<file path="src/rtl/uvmt_cv32e40x_sl_trigger_debug_entry.sv">
// ----------------------------------------------------------------------------
// uvmt_cv32e40x_sl_trigger_debug_entry
//
// Support logic downstream of the per-memory-operation trigger match stage.
// For every retired instruction it merges the execute-trigger match and all
// per-operation memory-trigger matches into one per-trigger match. It keeps
// sticky hit flags and a saturating count of hitting retirements. A small FSM
// checks that each trigger hit outside debug mode is followed by a debug-mode
// entry whose cause is "trigger".
//
// Ports:
//   clk_i                    clock
//   rst_i                    synchronous, active-high reset
//   rvfi_valid               an instruction retires this cycle (qualifies rvfi_*)
//   rvfi_dbg_mode            retiring instruction executed in debug mode
//   rvfi_dbg                 debug cause of the retiring instruction (2 = trigger)
//   trigger_match_mem_array  MAX_MEM_ACCESS slices of NUM_TRIGGERS memory matches
//   trigger_match_execute    execute-address match per trigger
//   tdata1_hit_clr           per-trigger pulse clearing the sticky hit flag
//   match_any_o              registered per-trigger match of the last cycle
//   hit_sticky_o             sticky per-trigger hit flags
//   state_o                  FSM state (IDLE=0, PENDING=1, HALTED=2)
//   expect_dbg_o             high while the FSM is in PENDING
//   dbg_entry_ok_o           one-cycle pulse: expected debug entry seen
//   dbg_entry_err_o          one-cycle pulse: debug entry missing or wrong cause
//   match_cnt_o              saturating count of hitting retirements
// ----------------------------------------------------------------------------

package uvmt_cv32e40x_sl_trigger_debug_entry_pkg;

    localparam int CORE_PARAM_DBG_NUM_TRIGGERS = 4;

    localparam logic [2:0] DBG_CAUSE_TRIGGER = 3'd2;

    typedef enum logic [1:0] {
        ST_IDLE    = 2'd0,
        ST_PENDING = 2'd1,
        ST_HALTED  = 2'd2,
        ST_ILLEGAL = 2'd3
    } state_e;

endpackage

module uvmt_cv32e40x_sl_trigger_debug_entry
    import uvmt_cv32e40x_sl_trigger_debug_entry_pkg::*;
#(
    parameter int NUM_TRIGGERS   = CORE_PARAM_DBG_NUM_TRIGGERS,
    parameter int MAX_MEM_ACCESS = 13,
    parameter int TIMEOUT        = 64
) (
    input  logic                                   clk_i,
    input  logic                                   rst_i,
    input  logic                                   rvfi_valid,
    input  logic                                   rvfi_dbg_mode,
    input  logic [2:0]                             rvfi_dbg,
    input  logic [MAX_MEM_ACCESS*NUM_TRIGGERS-1:0] trigger_match_mem_array,
    input  logic [NUM_TRIGGERS-1:0]                trigger_match_execute,
    input  logic [NUM_TRIGGERS-1:0]                tdata1_hit_clr,
    output logic [NUM_TRIGGERS-1:0]                match_any_o,
    output logic [NUM_TRIGGERS-1:0]                hit_sticky_o,
    output logic [1:0]                             state_o,
    output logic                                   expect_dbg_o,
    output logic                                   dbg_entry_ok_o,
    output logic                                   dbg_entry_err_o,
    output logic [15:0]                            match_cnt_o
);

    localparam int                TIMER_W    = $clog2(TIMEOUT + 1);
    localparam logic [TIMER_W-1:0] TIMER_LAST = TIMER_W'(TIMEOUT - 1);

    logic [NUM_TRIGGERS-1:0] match_now;
    logic                    hit;
    logic                    dbg_trig_entry;

    state_e                  state_q, state_d;
    logic [TIMER_W-1:0]      timer_q, timer_d;
    logic [NUM_TRIGGERS-1:0] match_any_q, match_any_d;
    logic [NUM_TRIGGERS-1:0] hit_sticky_q, hit_sticky_d;
    logic                    expect_dbg_q, expect_dbg_d;
    logic                    dbg_entry_ok_q, dbg_entry_ok_d;
    logic                    dbg_entry_err_q, dbg_entry_err_d;
    logic [15:0]             match_cnt_q, match_cnt_d;

    // Merge execute and all memory-operation matches; triggers never fire in
    // debug mode and nothing counts without a retirement.
    always_comb begin
        // NOTE: every signal assigned in always_comb gets a default first so no latch is inferred.
        match_now = trigger_match_execute;
        for (int k = 0; k < MAX_MEM_ACCESS; k++) begin
            match_now = match_now | trigger_match_mem_array[k*NUM_TRIGGERS +: NUM_TRIGGERS];
        end
        if (!rvfi_valid || rvfi_dbg_mode) begin
            match_now = '0;
        end
    end

    assign hit            = |match_now;
    assign dbg_trig_entry = rvfi_valid && rvfi_dbg_mode && (rvfi_dbg == DBG_CAUSE_TRIGGER);

    // Match bookkeeping, independent of the FSM.
    always_comb begin
        match_any_d  = match_now;
        // Set wins over a same-cycle clear.
        hit_sticky_d = (hit_sticky_q & ~tdata1_hit_clr) | match_now;
        match_cnt_d  = match_cnt_q;
        if (hit && (match_cnt_q != 16'hFFFF)) begin
            match_cnt_d = match_cnt_q + 16'd1;
        end
    end

    // Debug-entry checker FSM.
    always_comb begin
        state_d         = state_q;
        dbg_entry_ok_d  = 1'b0;
        dbg_entry_err_d = 1'b0;

        case (state_q)
            ST_IDLE: begin
                if (hit) begin
                    state_d = ST_PENDING;
                end
            end
            ST_PENDING: begin
                // A retirement resolves the pending entry even on the timeout
                // cycle; it is never re-evaluated as a fresh hit.
                if (rvfi_valid) begin
                    if (dbg_trig_entry) begin
                        dbg_entry_ok_d = 1'b1;
                        state_d        = ST_HALTED;
                    end else begin
                        dbg_entry_err_d = 1'b1;
                        state_d         = ST_IDLE;
                    end
                end else if (timer_q == TIMER_LAST) begin
                    dbg_entry_err_d = 1'b1;
                    state_d         = ST_IDLE;
                end
            end
            ST_HALTED: begin
                // First retirement outside debug mode marks the exit; it may
                // itself be a new hit.
                if (rvfi_valid && !rvfi_dbg_mode) begin
                    state_d = hit ? ST_PENDING : ST_IDLE;
                end
            end
            default: begin
                state_d = ST_IDLE;
            end
        endcase

        // PENDING is always entered from another state, where the timer is
        // held at zero, so entry starts counting from 0.
        timer_d      = (state_q == ST_PENDING) ? timer_q + 1'b1 : '0;
        expect_dbg_d = (state_d == ST_PENDING);
    end

    always_ff @(posedge clk_i) begin
        // NOTE: sequential state uses non-blocking assignments so all flops update from pre-edge values.
        if (rst_i) begin
            state_q         <= ST_IDLE;
            timer_q         <= '0;
            match_any_q     <= '0;
            hit_sticky_q    <= '0;
            expect_dbg_q    <= 1'b0;
            dbg_entry_ok_q  <= 1'b0;
            dbg_entry_err_q <= 1'b0;
            match_cnt_q     <= '0;
        end else begin
            state_q         <= state_d;
            timer_q         <= timer_d;
            match_any_q     <= match_any_d;
            hit_sticky_q    <= hit_sticky_d;
            expect_dbg_q    <= expect_dbg_d;
            dbg_entry_ok_q  <= dbg_entry_ok_d;
            dbg_entry_err_q <= dbg_entry_err_d;
            match_cnt_q     <= match_cnt_d;
        end
    end

    assign match_any_o     = match_any_q;
    assign hit_sticky_o    = hit_sticky_q;
    assign state_o         = state_q;
    assign expect_dbg_o    = expect_dbg_q;
    assign dbg_entry_ok_o  = dbg_entry_ok_q;
    assign dbg_entry_err_o = dbg_entry_err_q;
    assign match_cnt_o     = match_cnt_q;

endmodule

</file>
<file path="config.mk">
export PLATFORM = ihp-sg13g2
export DESIGN_NAME = uvmt_cv32e40x_sl_trigger_debug_entry
export DESIGN_NICKNAME = d
export VERILOG_FILES = /design/src/rtl/uvmt_cv32e40x_sl_trigger_debug_entry.sv
export SDC_FILE = /design/constraint.sdc
export NUM_CORES = 1
export LEC_CHECK = 0
export ABC_CLOCK_PERIOD_IN_PS = 1100
export BUFFER_PORTS_ARGS = -buffer_cell sg13g2_buf_2
export CORE_ASPECT_RATIO = 1.2
export CORE_MARGIN = 20
export CORE_UTILIZATION = 45
export CTS_BUF_LIST = sg13g2_buf_16
export DETAILED_ROUTE_END_ITERATION = 8
export PLACE_DENSITY_LB_ADDON = 0.3
export RECOVER_POWER = 50
export SYNTH_ARGS = -nofsm -noshare
export SYNTH_HDL_FRONTEND = slang
export SYNTH_SLANG_ARGS = --single-unit
export TNS_END_PERCENT = 100
</file>
<file path="constraint.sdc">
create_clock -name clk_i -period 1.1 [get_ports clk_i]
set_input_delay 0.22 -clock clk_i [delete_from_list [all_inputs] [get_ports clk_i]]
set_output_delay 0.22 -clock clk_i [all_outputs]
set_load 0.05 [all_outputs]
</file>
**Word level (Yosys, flattened, before mapping)**

Cells that the tools add are included.

- Memories kept: 0
- Logic and storage cells: 57
- Bits in latches: 0
- Register bits after elaboration: 36
- RAM bits: 0
- Bits in read-only memories: 0
- Output and inout bits: 29

- Divide/modulo/power cells: 0
- Multipliers: 0
- Reduce and logical (&&, ||, !) cells: 11
- Order comparisons: 0
- $add $sub $neg: 2
- Bitwise operators: 18
- Muxes and demuxes: 12
- Eq/ne operators: 6
- Shift-type cells: 0

Operators with widths:

| operator | number |
|---|---|
| 4-bit bitwise OR | 14 |
| 16-bit by 1-bit adder with 16-bit output (second input constant) | 1 |
| 16-bit != test (second input constant) | 1 |
| 2-bit two-way mux | 5 |
| 7-bit by 1-bit adder with 7-bit output (second input constant) | 1 |
| 7-bit by 6-bit == test with 1-bit output (second input constant) | 1 |
| 2-bit one-hot mux with 3 select lines | 1 |
| 1-bit two-way mux | 5 |
| 4-bit AND | 1 |
| 2-bit by 1-bit == test with 1-bit output (second input constant) | 2 |
| 1-bit logical AND | 4 |
| 4-bit two-way mux | 1 |
| 4-bit inverter | 1 |
| 4-bit OR reduction | 1 |
| 3-bit by 2-bit == test with 1-bit output (second input constant) | 1 |
| 3-bit OR reduction | 1 |
| 2-bit == test (second input constant) | 1 |
| 1-bit logical NOT | 2 |
| 2-bit logical NOT | 1 |
| 1-bit inverter | 2 |
| 2-bit OR reduction | 1 |
| 1-bit logical OR | 1 |

**Longest topological paths before layout**

Gate-level depths: netlist of the first run.

- Depth in word-level cells: 19
- Depth in mapped cells: 7
- Mapped depth without buffers: 5

**Worst setup path after synthesis of the first run**

OpenSTA, ideal clock, no wires.

- Kind: register to register
- Start: register match_cnt_q[0] (netlist: match_cnt_o[0])
- End: register match_cnt_q[14] (netlist: match_cnt_o[14])
- Clock period less this slack: 1324 ps
- Cell stages (with the launch flop): 8
- Required time: 962 ps
- Path slack: -224 ps
- Buffers on the path: 2
- Data arrival time: 1186 ps
- Cells stage by stage: dfrbpq_1 > and4_2 > nand4_1 > buf_4 > buf_4 > nor2_1 > o21ai_1 > a221oi_1

- Cells in the longest elaborated chain, start to end: 2
- Elaborated cells between the ends (all ways): 3
- Classes of those cells: add/sub (1); eq/ne (1); reduce/logical (1)

RTL lines:

| element | RTL line | RTL |
|---|---|---|
| start, declared | 82 | `logic [15:0] match_cnt_q, match_cnt_d;` |
| start signal, assigned | 176 | `match_cnt_q <= match_cnt_d;` |
| parallel branches: the longest is 2 deep, another holds 16-bit by 1-bit adder with 16-bit output | n/a |  |

Parallel ways; which one is timed is not known.
A chain may end at the register's enable or synchronous reset.

**Worst setup path after layout of the first run**

- Start: input trigger_match_mem_array[44]
- End: register match_cnt_q[13] (netlist: match_cnt_o[13])

- Cells in the longest elaborated chain, start to end: 5

RTL lines:

| element | RTL line | RTL |
|---|---|---|
| start, declared | 56 | `input logic [MAX_MEM_ACCESS*NUM_TRIGGERS-1:0] trigger_match_mem_array,` |
| 4-bit bitwise OR (2 in series) | 90 | `match_now = match_now \| trigger_match_mem_array[k*NUM_TRIGGERS +: NUM_TRIGGERS];` |
| 4-bit two-way mux | 92 | `if (!rvfi_valid \|\| rvfi_dbg_mode) begin` |
| 4-bit OR reduction | 97 | `assign hit = \|match_now;` |
| 1-bit logical AND | 106 | `if (hit && (match_cnt_q != 16'hFFFF)) begin` |

Every way passes these cells.

==> results of run 1 <==
[what timing repair did]
item	4_1_cts	5_1_grt
endpoints found under the setup margin	16	17
gates resized for setup	8	7
setup buffers	9	3
endpoints found under the hold margin	0	0
pin swaps	7	12
hold buffers	0	0
[final cells by class]
class / count / area [µm²]
clock buffer: 9 / 408
clock inverter: 7 / 38.1
fill: 411 / 2530
inverter: 6 / 32.7
multi-input combinational: 172 / 1940
sequential: 35 / 1730
tie: 35 / 254
timing repair buffer: 153 / 1410
[cells in the final DEF, fill, tap and decap left out, types with 4 or more instances in the layout]
cell	n
dfrbpq_1	24
nand2_1	8
buf_16	11
nor2_1	32
nand2b_1	9
and2_1	4
buf_4	6
dfrbpq_2	11
inv_1	13
o21ai_1	16
mux2_1	13
nor2b_1	16
nor4_2	12
a21oi_1	10
nand3_1	4
tiehi	35
buf_2	81
buf_1	62
nand4_1	8
and4_1	7
a21oi_2	11
[metal layers]
layer	wire length (µm)	share of wire, %
Metal4	371	3.8
Metal5	0	0
Metal2	5700	59
Metal3	3580	37
[registers in the layout, summed over array words and instances, names as in the netlist]
signal,cells
dbg_entry_err_o,1
timer_q,7
match_cnt_o,16
hit_sticky_o,4
match_any_o,4
state_o,1
expect_dbg_o,1
dbg_entry_ok_o,1
[worst max-delay path, stage by stage]
cell,delay (ns)
buf_2,0.06
nor4_2,0.16
nand4_1,0.20
o21ai_1,0.20
buf_4,0.17
a21oi_2,0.07
mux2_1,0.15
[metrics by stage]
step	utilization [%]	TNS, ns	hold WS (ns)	instance area (µm²)
global placement	62.2	-3.84	0.293	5190
detailed placement	62.2	-4.09	0.300	5190
CTS	69.0	-1.26	0.183	5760
floorplan	-	-0.923	0.279	4200
global route	69.7	-2.35	0.191	5820
finish	69.7	-1.16	0.191	5820
[cell families after synthesis]
| group | Yosys count |
|---|---|
| buf+inv | 20 |
| mux | 13 |
| other cells | 1 |
| xor+xnor | 5 |
| flops | 35 |
| compound gates | 42 |
| simple gates | 112 |
[power groups by stage]
stage / clock [µW] / combinational [µW] / sequential [µW]
floorplan: 0 / 116 / 1830
global placement: 0 / 279 / 1780
detailed placement: 0 / 288 / 1780
CTS: 1690 / 301 / 1770
global route: 1740 / 336 / 1770
finish: 1660 / 310 / 1770
[worst max path at each step]
stage,start,to,slack (ns)
6_report,trigger_match_mem_array[44],match_cnt_o[13]$_SDFFE_PP0P_,-0.1
5_1_grt,trigger_match_mem_array[44],match_cnt_o[10]$_SDFFE_PP0P_,-0.18
4_1_cts,trigger_match_mem_array[16],match_cnt_o[13]$_SDFFE_PP0P_,-0.11
3_5_place_dp,trigger_match_mem_array[48],match_cnt_o[6]$_SDFFE_PP0P_,-0.27
3_3_place_gp,trigger_match_mem_array[28],match_cnt_o[10]$_SDFFE_PP0P_,-0.26
2_1_floorplan,match_cnt_o[0]$_SDFFE_PP0P_,match_cnt_o[9]$_SDFFE_PP0P_,-0.09
==> metrics, run 1 <==
Simple-Gate Fraction of Synth Area=between 20% and 30%; die width=125 µm; number of global-route vias before repair=2246; CP max FO=8; IO buf count=95; Synth top area share=43.7%; switching share of power=16.8%; post-route setup slack=-0.0969 ns; Non-Filler Instances=roughly 420; TritonRoute pass-1 iters=4; largest family of logic cells by synthesized area=simple AND/OR/NAND/NOR gates; post-synthesis mux area share=6.01%; GRT overflow=0; max_cap viols=0; leading area contributor after synthesis=dfrbpq_1; DRT iter0 DRCs=116; Tcrit/Tclk final=109%; Seq cells post-synth=35; total number of vias=about 2200; Min Clock Period, post-route=roughly 1.2 ns; Cell Rows=26; clock latency on the worst-skew pair=about 0.16 ns; r2r startpoint=match_cnt_o[5]$_SDFFE_PP0P_; Critical Setup Path Class=in2reg; failing checks=setup timing; HP Start=rvfi_dbg[2]; H-tree depth=3; measured slew at the worst slew-check pin=0.253 ns; DRC Markers=0; starting density of the core=47.0%; FF-to-FF End=match_cnt_o[3]$_SDFFE_PP0P_; reg2reg path depth=7; antenna violations before repair=0; startpoint types=input pin; Max Slew Vio Count=0; Inserted Diodes=0; Hold Fails Final Rpt=0; Final GP Congestion=around 0.63; sequential power share=47.4%; Place WS=-0.273 ns; GRT Overall Usage=~7.8%; Reg2Reg Setup Slack=-0.02 ns; Seq/Total Area, Yosys=43.7%; min-delay worst type=in2reg; Yosys warning count=1; clock root buffer=buf_16; die area=approximately 18000 µm²; Most used DFF post-synth=dfrbpq_1; maximum clock frequency=about 840 MHz; Mapped Area=3920 µm²; hold path cells=2; Metal2 Use GR=22.4%; Die H=142 µm; RSZ-0062 raised after global routing=true; core area=~8300 µm²; CTS tree=done; Synth cell types=33; CP Data Arrival Time=1.23 ns; clk buf depth=2; total power=3740 µW; Worst EP required=between 1 and 1.5 ns; share of post-route cells with drive strength above 1=about a third; Metal3 Use GR=10.2%; clk_skew=0.00266 ns; Top Usage Layer GRT=Metal2; DR WL/cell=23.2 µm; antenna-violating nets left=0; setup violators final=16; final WL=9.66 mm; TritonCTS Buffers=9; NetSw=628 µW; Metal4 Track Usage GR=0.271%; most common cell in the netlist=dfrbpq_1; relative slew slack=89.9%; power density cells=approximately 640 nW/µm²; clock-pin slew on the worst setup and hold paths=0.02 ns; final net count=479; clock sink total=35; drt via density=5.30; Post-Synthesis Cells=228; area grow syn2layout=48.4%; synth top area cells=dfrbpq_1 44%, nor4_2 6.7%, nor2_1 6.3%, mux2_1 6.0%, nor2b_1 3.7%; n_taps=0; Clock power frac=44.3%; Logic pwr share=8.3%; mean post-synth cell area=~17 µm²; Compound-Gate Fraction of Synth Area=around 11%; Hold EP=dbg_entry_ok_o$_SDFF_PP0_; max-fanout violation count=0; maximum vdd drop=between 0.008 and 0.009 V; outcome=complete, but fails checks; Commonest cells post-synth=35 x dfrbpq_1, 34 x nor2_1, 16 x nor2b_1, 16 x o21ai_1, 14 x a21oi_1; DP HPWL=7.87 mm; Int Power=3110 µW; XOR/XNOR Fraction of Synth Area=1.85%; Post-Place Cells=393; number of placed I/O pins=96; Setup crit end kind=register; Leak=0.198 µW; first-pass GRT wire length=14.9 mm; pin count of the biggest net entering global routing=9
Note: power is estimated with default switching activity, not from simulation.
==> inputs of run 2 (changes only) <==
--- a/config.mk
+++ b/config.mk
@@ -5,11 +5,12 @@
 export SDC_FILE = /design/constraint.sdc
 export NUM_CORES = 1
 export LEC_CHECK = 0
+export ABC_AREA = 1
 export ABC_CLOCK_PERIOD_IN_PS = 1100
 export BUFFER_PORTS_ARGS = -buffer_cell sg13g2_buf_2
 export CORE_ASPECT_RATIO = 1.2
 export CORE_MARGIN = 20
-export CORE_UTILIZATION = 45
+export CORE_UTILIZATION = 43
 export CTS_BUF_LIST = sg13g2_buf_16
 export DETAILED_ROUTE_END_ITERATION = 8
 export PLACE_DENSITY_LB_ADDON = 0.3
==> run 2 against run 1 <==
The flow still finishes with violations (setup timing). Synthesized cell count shrank 2.6%. First-iteration DRC count shrank 27%. Utilization grew 5.3 points. Sequential cell count is the same. Critical path type is now reg2reg.
==> metrics, run 2 <==
slowest cell on the critical path=dfrbpq_2; startpoint types=register; Mapped Area=3300 µm² (-16%); measured slew at the worst slew-check pin=0.250 ns (-0.00287 ns); TritonCTS Buffers=9 (unchanged); clock root buffer=buf_16; share of post-route cells with drive strength above 1=31.7% (-1.4 points); n_taps=0 (unchanged); mean post-synth cell area=14.9 µm² (-14%); antenna violations before repair=0 (unchanged); clock sink total=35 (unchanged); Synth top area share=52.0% (+8.2 points); critical path depth=12 (+5); max FFs per register=16 (unchanged); power density cells=690 nW/µm² (+7.5%); failing checks=setup timing; IO buf count=95 (unchanged); final WL=8.72 mm (-9.6%); final net count=493 (+2.9%); WHS=0.229 ns (+0.0375 ns); die area=16300 µm² (-8.4%); pin count of the biggest net entering global routing=9 (unchanged); FF-to-FF End=match_cnt_o[6]$_SDFFE_PP0P_; hold-fix buffers at CTS=0 (unchanged); clock-pin slew on the worst setup and hold paths=0.02 ns (about the same); CP bufs+invs=2 (unchanged); Fillers=350 (-15%); CP delay by family, top=simple AND/OR/NAND/NOR gates; max_cap viols=0 (unchanged); TNS Setup=-5.00 ns (-3.84 ns); CP max stage delay=0.19 ns (about the same); Synth cell types=25 (-24%); maximum vdd drop=0.00402 V (-51%); number of placed I/O pins=96 (unchanged); GRT Overall Usage=7.95% (+0.18 points); total power=3740 µW (+0.18%); Critical Path Start=match_cnt_o[1]$_SDFFE_PP0P_; area grow syn2layout=64.4%; die width=120 µm (-4.2%); Leak=0.148 µW (-25%); maximum clock frequency=692 MHz (-17%); Die H=136 µm (-4.4%); drt via density=4.67 (-12%); DRC Markers=0 (unchanged); DRT iter0 DRCs=85 (-27%); hold path cells=2 (unchanged); antenna-violating nets left=0 (unchanged); Yosys warning count=1 (unchanged); Tcrit/Tclk final=131% (+23 points); min-delay worst type=in2reg; Post-Synthesis Cells=222 (-2.6%); clk buf depth=2 (unchanged); Worst EP required=1.14 ns (about the same); DR WL/cell=20.3 µm (-12%); Inserted Diodes=0 (unchanged); CP Data Arrival Time=1.49 ns (+0.26 ns); Cell Rows=24 (-7.7%); Setup crit end kind=register; commonest non-fill, non-tap cell in the layout=buf_1; Seq/Total Area, Yosys=52.0% (+8.2 points); leading area contributor after synthesis=dfrbpq_1; Min Clock Period, post-route=1.44 ns (+0.248 ns); CTS tree=done; total number of vias=2002 (-9.4%); CP endpoint=match_cnt_o[6]$_SDFFE_PP0P_; Seq cells post-synth=35 (unchanged); TritonRoute pass-1 iters=4 (unchanged); first-pass GRT wire length=13.7 mm (-8.1%); clk_skew=0.00162 ns (-0.00104 ns); Cell Chain, Critical Path=nand2_2 -> nor3_2 -> nand4_1 -> nor3_2 -> nand3_1 -> nor3_2 -> nand3_1 -> buf_4 -> buf_2 -> nand2_2 -> nand2b_1 -> and2_1; number of global-route vias before repair=2132 (-5.1%); H-tree depth=3 (unchanged); CP max FO=8 (unchanged); relative slew slack=90.0% (+0.11 points); core area=7230 µm² (-13%); outcome=complete, but fails checks; r2r startpoint=match_cnt_o[1]$_SDFFE_PP0P_; Commonest cells post-synth=40 x nor2_1, 35 x dfrbpq_1, 32 x nand2_1; Critical Setup Path Class=reg2reg; clock latency on the worst-skew pair=0.16 ns (about the same); synth top area cells=dfrbpq_1 52%, nor2_1 8.8%, nand2_1 7.0%, a21oi_1 5.5%, inv_1 3.5%; most frequent cells in the layout=81 x buf_1, 80 x buf_2, 35 x nor2_1, 35 x tiehi, 30 x dfrbpq_1; post-route setup slack=-0.345 ns (-0.248 ns); GRT overflow=0 (unchanged); Hold Fails Final Rpt=0 (unchanged); Most used DFF post-synth=dfrbpq_1; RSZ-0062 raised after global routing=true; Top cell by count, worst path=nor3_2; Max Slew Vio Count=0 (unchanged); Reg2Reg Setup Slack=-0.34 ns (-0.32 ns); setup violators final=17 (+1); max-fanout violation count=0 (unchanged); starting density of the core=45.7% (-1.3 points); most common cell in the netlist=nor2_1; reg2reg path depth=12 (+5); DP HPWL=6.83 mm (-13%); Final GP Congestion=0.626 (-0.65%)
[run 2: changes by cell type after synthesis, moves of 12 or more]
| cell | previous run | this run |
|---|---|---|
| nand2_1 | 8 | 32 |
| inv_1 | 6 | 21 |
| mux2_1 | 13 | 0 |
| o21ai_1 | 16 | 3 |
| nor2b_1 | 16 | 4 |
| nor4_2 | 12 | 0 |
[run 2: area by class of cell]
cell class,instances,area (µm²),share of cell area [%]
sequential,35,1720,31.8
multi-input combinational,156,1480,27.2
timing repair buffer,165,1390,25.6
clock buffer,9,408,7.53
tie,35,254,4.68
inverter,24,145,2.68
clock inverter,5,27.2,0.502
[run 2: routing by layer]
metal | wire length, µm | vias to the layer above | share of wire, % | track usage [%]
Metal1 | - | 1132 | - | -
Metal2 | 4910 | 836 | 56 | 21.2
Metal3 | 3650 | 34 | 42 | 11.9
Metal4 | 163 | 0 | 1.9 | 0
Metal5 | 0 | - | 0 | 0
[run 2: repair_timing]
item                       in CTS  in global routing
pin swaps                       7                  6
resized for setup              20                 14
setup endpoints to repair      18                 22
setup buffers                  32                  2
[run 2: worst min-delay path by stage]
stage               slack (ns)                        from                    endpoint
floorplan                 0.25       timer_q[0]$_SDFF_PP0_       timer_q[0]$_SDFF_PP0_
finish                    0.23                       rst_i  hit_sticky_o[3]$_SDFF_PP0_
global route              0.22                       rst_i  hit_sticky_o[3]$_SDFF_PP0_
detailed placement        0.30  hit_sticky_o[3]$_SDFF_PP0_  hit_sticky_o[3]$_SDFF_PP0_
CTS                       0.22                       rst_i  hit_sticky_o[3]$_SDFF_PP0_
global placement          0.29  hit_sticky_o[3]$_SDFF_PP0_  hit_sticky_o[3]$_SDFF_PP0_
[run 2: through the flow]
step	setup WS [ns]	instances	instance area (µm²)	util (%)
finish	-0.345	429	5430	75.1
global placement	-0.309	389	4680	64.7
global route	-0.466	429	5430	75.1
floorplan	-0.427	256	3550	-
detailed placement	-0.379	389	4680	64.7
CTS	-0.326	434	5460	75.6
[run 2: power by group]
group	internal, µW	switching (µW)
Clock	1200	439
Combinational	137	185
Sequential	1770	11.9
[run 2: kinds of logic after synthesis]
logic type,share of synthesized area (%)
other,0.220
flip-flops,52.0
XOR/XNOR,1.76
buffers and inverters,6.21
AND/OR/NAND/NOR,32.4
AO/OA/AOI/OAI,7.42
==> inputs of run 3 (changes only) <==
==> constraint.sdc (replaced) <==
create_clock -name clk_i -period 1.1 [get_ports clk_i]
set_input_delay 0.165 -clock clk_i [delete_from_list [all_inputs] [get_ports clk_i]]
set_output_delay 0.165 -clock clk_i [all_outputs]
set_load 0.05 [all_outputs]
==> run 3 against run 2 <==
The run still ends with setup timing unresolved. Cell area down 1.0%. First-iteration DRC count up 39%. Global-route usage down 0.14 points. Non-clock buffer count down 5. Sequential cell count unchanged. Worst hold slack worse by 0.075 ns. Sequential power about the same. Critical path depth unchanged. Via count down 1.6%. Clock-buffer cell count unchanged.
==> metrics, run 3 (synthesized netlist as in run 2, its figures left out) <==
clk buf depth=2 (unchanged); pin count of the biggest net entering global routing=9 (unchanged); measured slew at the worst slew-check pin=0.240 ns (-0.0106 ns); clock-pin slew on the worst setup and hold paths=0.02 ns (about the same); Clock power frac=44.2% (+0.4 points); die area=16300 µm² (unchanged); number of placed I/O pins=96 (unchanged); total power=3740 µW (-0.15%); CP Data Arrival Time=1.49 ns (about the same); min-delay worst type=in2reg; clock sink total=35 (unchanged); DRT iter0 DRCs=118 (+39%); Tcrit/Tclk final=132% (+0.96 points); setup violators final=16 (-1); final net count=488 (-1.0%); starting density of the core=45.7% (unchanged); H-tree depth=3 (unchanged); total number of vias=1969 (-1.6%); Leak=0.149 µW (+0.58%); DRC Markers=0 (unchanged); Cell Rows=24 (unchanged); clock root buffer=buf_16; area of the multi-input gates=1460 µm² (-1.1%); Reg area=1730 µm² (+0.11%); NetSw=641 µW (+0.81%); most frequent cells in the layout=81 x buf_2, 75 x buf_1, 36 x nor2_1, 35 x tiehi, 29 x dfrbpq_1; share of post-route cells with drive strength above 1=32.5% (+0.85 points); Setup crit end kind=register; post-route setup slack=-0.355 ns (-0.0106 ns); antenna-violating nets left=0 (unchanged); core area=7230 µm² (unchanged); Fillers=359 (+2.6%); max_cap viols=0 (unchanged); commonest non-fill, non-tap cell in the layout=buf_2; max-fanout violation count=0 (unchanged); switching share of power=17.2% (+0.16 points); TritonCTS Buffers=9 (unchanged); maximum vdd drop=0.0126 V (+210%); TritonRoute pass-1 iters=4 (unchanged); antenna violations before repair=0 (unchanged); hold-fix buffers at CTS=0 (unchanged); maximum clock frequency=687 MHz (-0.73%); Inserted Diodes=0 (unchanged); clk_skew=0.00159 ns (-0.0000286 ns); Place WS=-0.326 ns (+0.0534 ns); number of global-route vias before repair=2083 (-2.3%); Post-Place Cells=389 (unchanged); DP HPWL=6.76 mm (-0.97%); area grow syn2layout=62.7%; max FFs per register=16 (unchanged); first-pass GRT wire length=13.5 mm (-1.8%); Final GP Congestion=0.624 (-0.35%); GRT Overall Usage=7.81% (-0.14 points); DR WL/cell=21.0 µm (+3.2%); CTS tree=done; power density cells=696 nW/µm² (+0.89%); CP max FO=7 (-1); Hold Fails Final Rpt=0 (unchanged); Die H=136 µm (unchanged); outcome=complete, but fails checks; RSZ-0062 raised after global routing=true; failing checks=setup timing; IO buf count=95 (unchanged); die width=120 µm (unchanged); Max Slew Vio Count=0 (unchanged); GRT overflow=0 (unchanged); Min Clock Period, post-route=1.46 ns (+0.0106 ns); final WL=8.90 mm (+2.0%); Int Power=3100 µW (-0.35%); n_taps=0 (unchanged); Worst EP required=1.14 ns (about the same); clock latency on the worst-skew pair=0.16 ns (about the same); drt via density=4.64 (-0.49%); Reg2Reg Setup Slack=-0.36 ns (about the same); relative slew slack=90.4% (+0.42 points); sequential power share=47.7% (about the same); Non-Filler Instances=424 (-1.2%); Critical Setup Path Class=reg2reg; Logic pwr share=8.1% (-0.5 points); startpoint types=register
==> run 3: metrics by stage <==
stage          TNS, ns  cell area (µm²)  utilization, %  hold slack (ns)
4_1_cts          -4.55             5280            73.1            0.146
3_5_place_dp     -4.53             4700            65.0            0.299
6_report         -5.16             5370            74.3            0.154
2_1_floorplan    -6.20             3550               -            0.246
3_3_place_gp     -3.53             4700            65.0            0.292
5_1_grt          -7.40             5370            74.3            0.153
==> run 3: power groups by stage <==
stage	Sequential, µW	Combinational (µW)	Clock (µW)
finish	1780	302	1650
global route	1780	332	1730
CTS	1780	300	1670
detailed placement	1790	294	0
global placement	1790	287	0
floorplan	1840	94.9	0
==> run 3: per-layer routing <==
| layer | vias to the layer above | wire length [µm] | global-route usage, % |
|---|---|---|---|
| Metal5 | - | 0 | 0 |
| Metal4 | 0 | 159 | 0 |
| Metal3 | 26 | 3710 | 11.3 |
| Metal2 | 822 | 5030 | 21.2 |
| Metal1 | 1121 | - | - |
==> run 3: timing repair <==
item	CTS	global route
gates resized for setup	10	22
pin swaps	3	8
endpoints found under the setup margin	17	20
endpoints found under the hold margin	0	0
setup buffers	15	9
==> run 3: final cells by class <==
class | instances | area share, %
multi-input cells | 156 | 27.2
repair buffers | 160 | 25.1
flip-flops and latches | 35 | 32.1
tie cells | 35 | 4.73
clock inverters | 5 | 0.507
inverters | 24 | 2.74
clock buffers | 9 | 7.60
==> run 3: critical path, cell delays in order (launching register included) <==
cell and delay [ns]:
dfrbpq_2 0.18, nand2_2 0.06, nor3_2 0.10, nand4_1 0.18, nor3_2 0.11, nand3_1 0.12
nor3_2 0.10, nand3_1 0.09, buf_4 0.11, buf_8 0.08, nand3_1 0.05, nand2_1 0.06
nor2_1 0.07
==> run 3: worst paths after layout <==
kind	startpoint	end	depth (start not counted)
setup reg to reg	match_cnt_o[1]$_SDFFE_PP0P_	match_cnt_o[7]$_SDFFE_PP0P_	12
hold reg to reg	hit_sticky_o[2]$_SDFF_PP0_	hit_sticky_o[2]$_SDFF_PP0_	2
setup / recovery	match_cnt_o[1]$_SDFFE_PP0P_	match_cnt_o[7]$_SDFFE_PP0P_	12
hold / removal	rst_i	hit_sticky_o[3]$_SDFF_PP0_	2
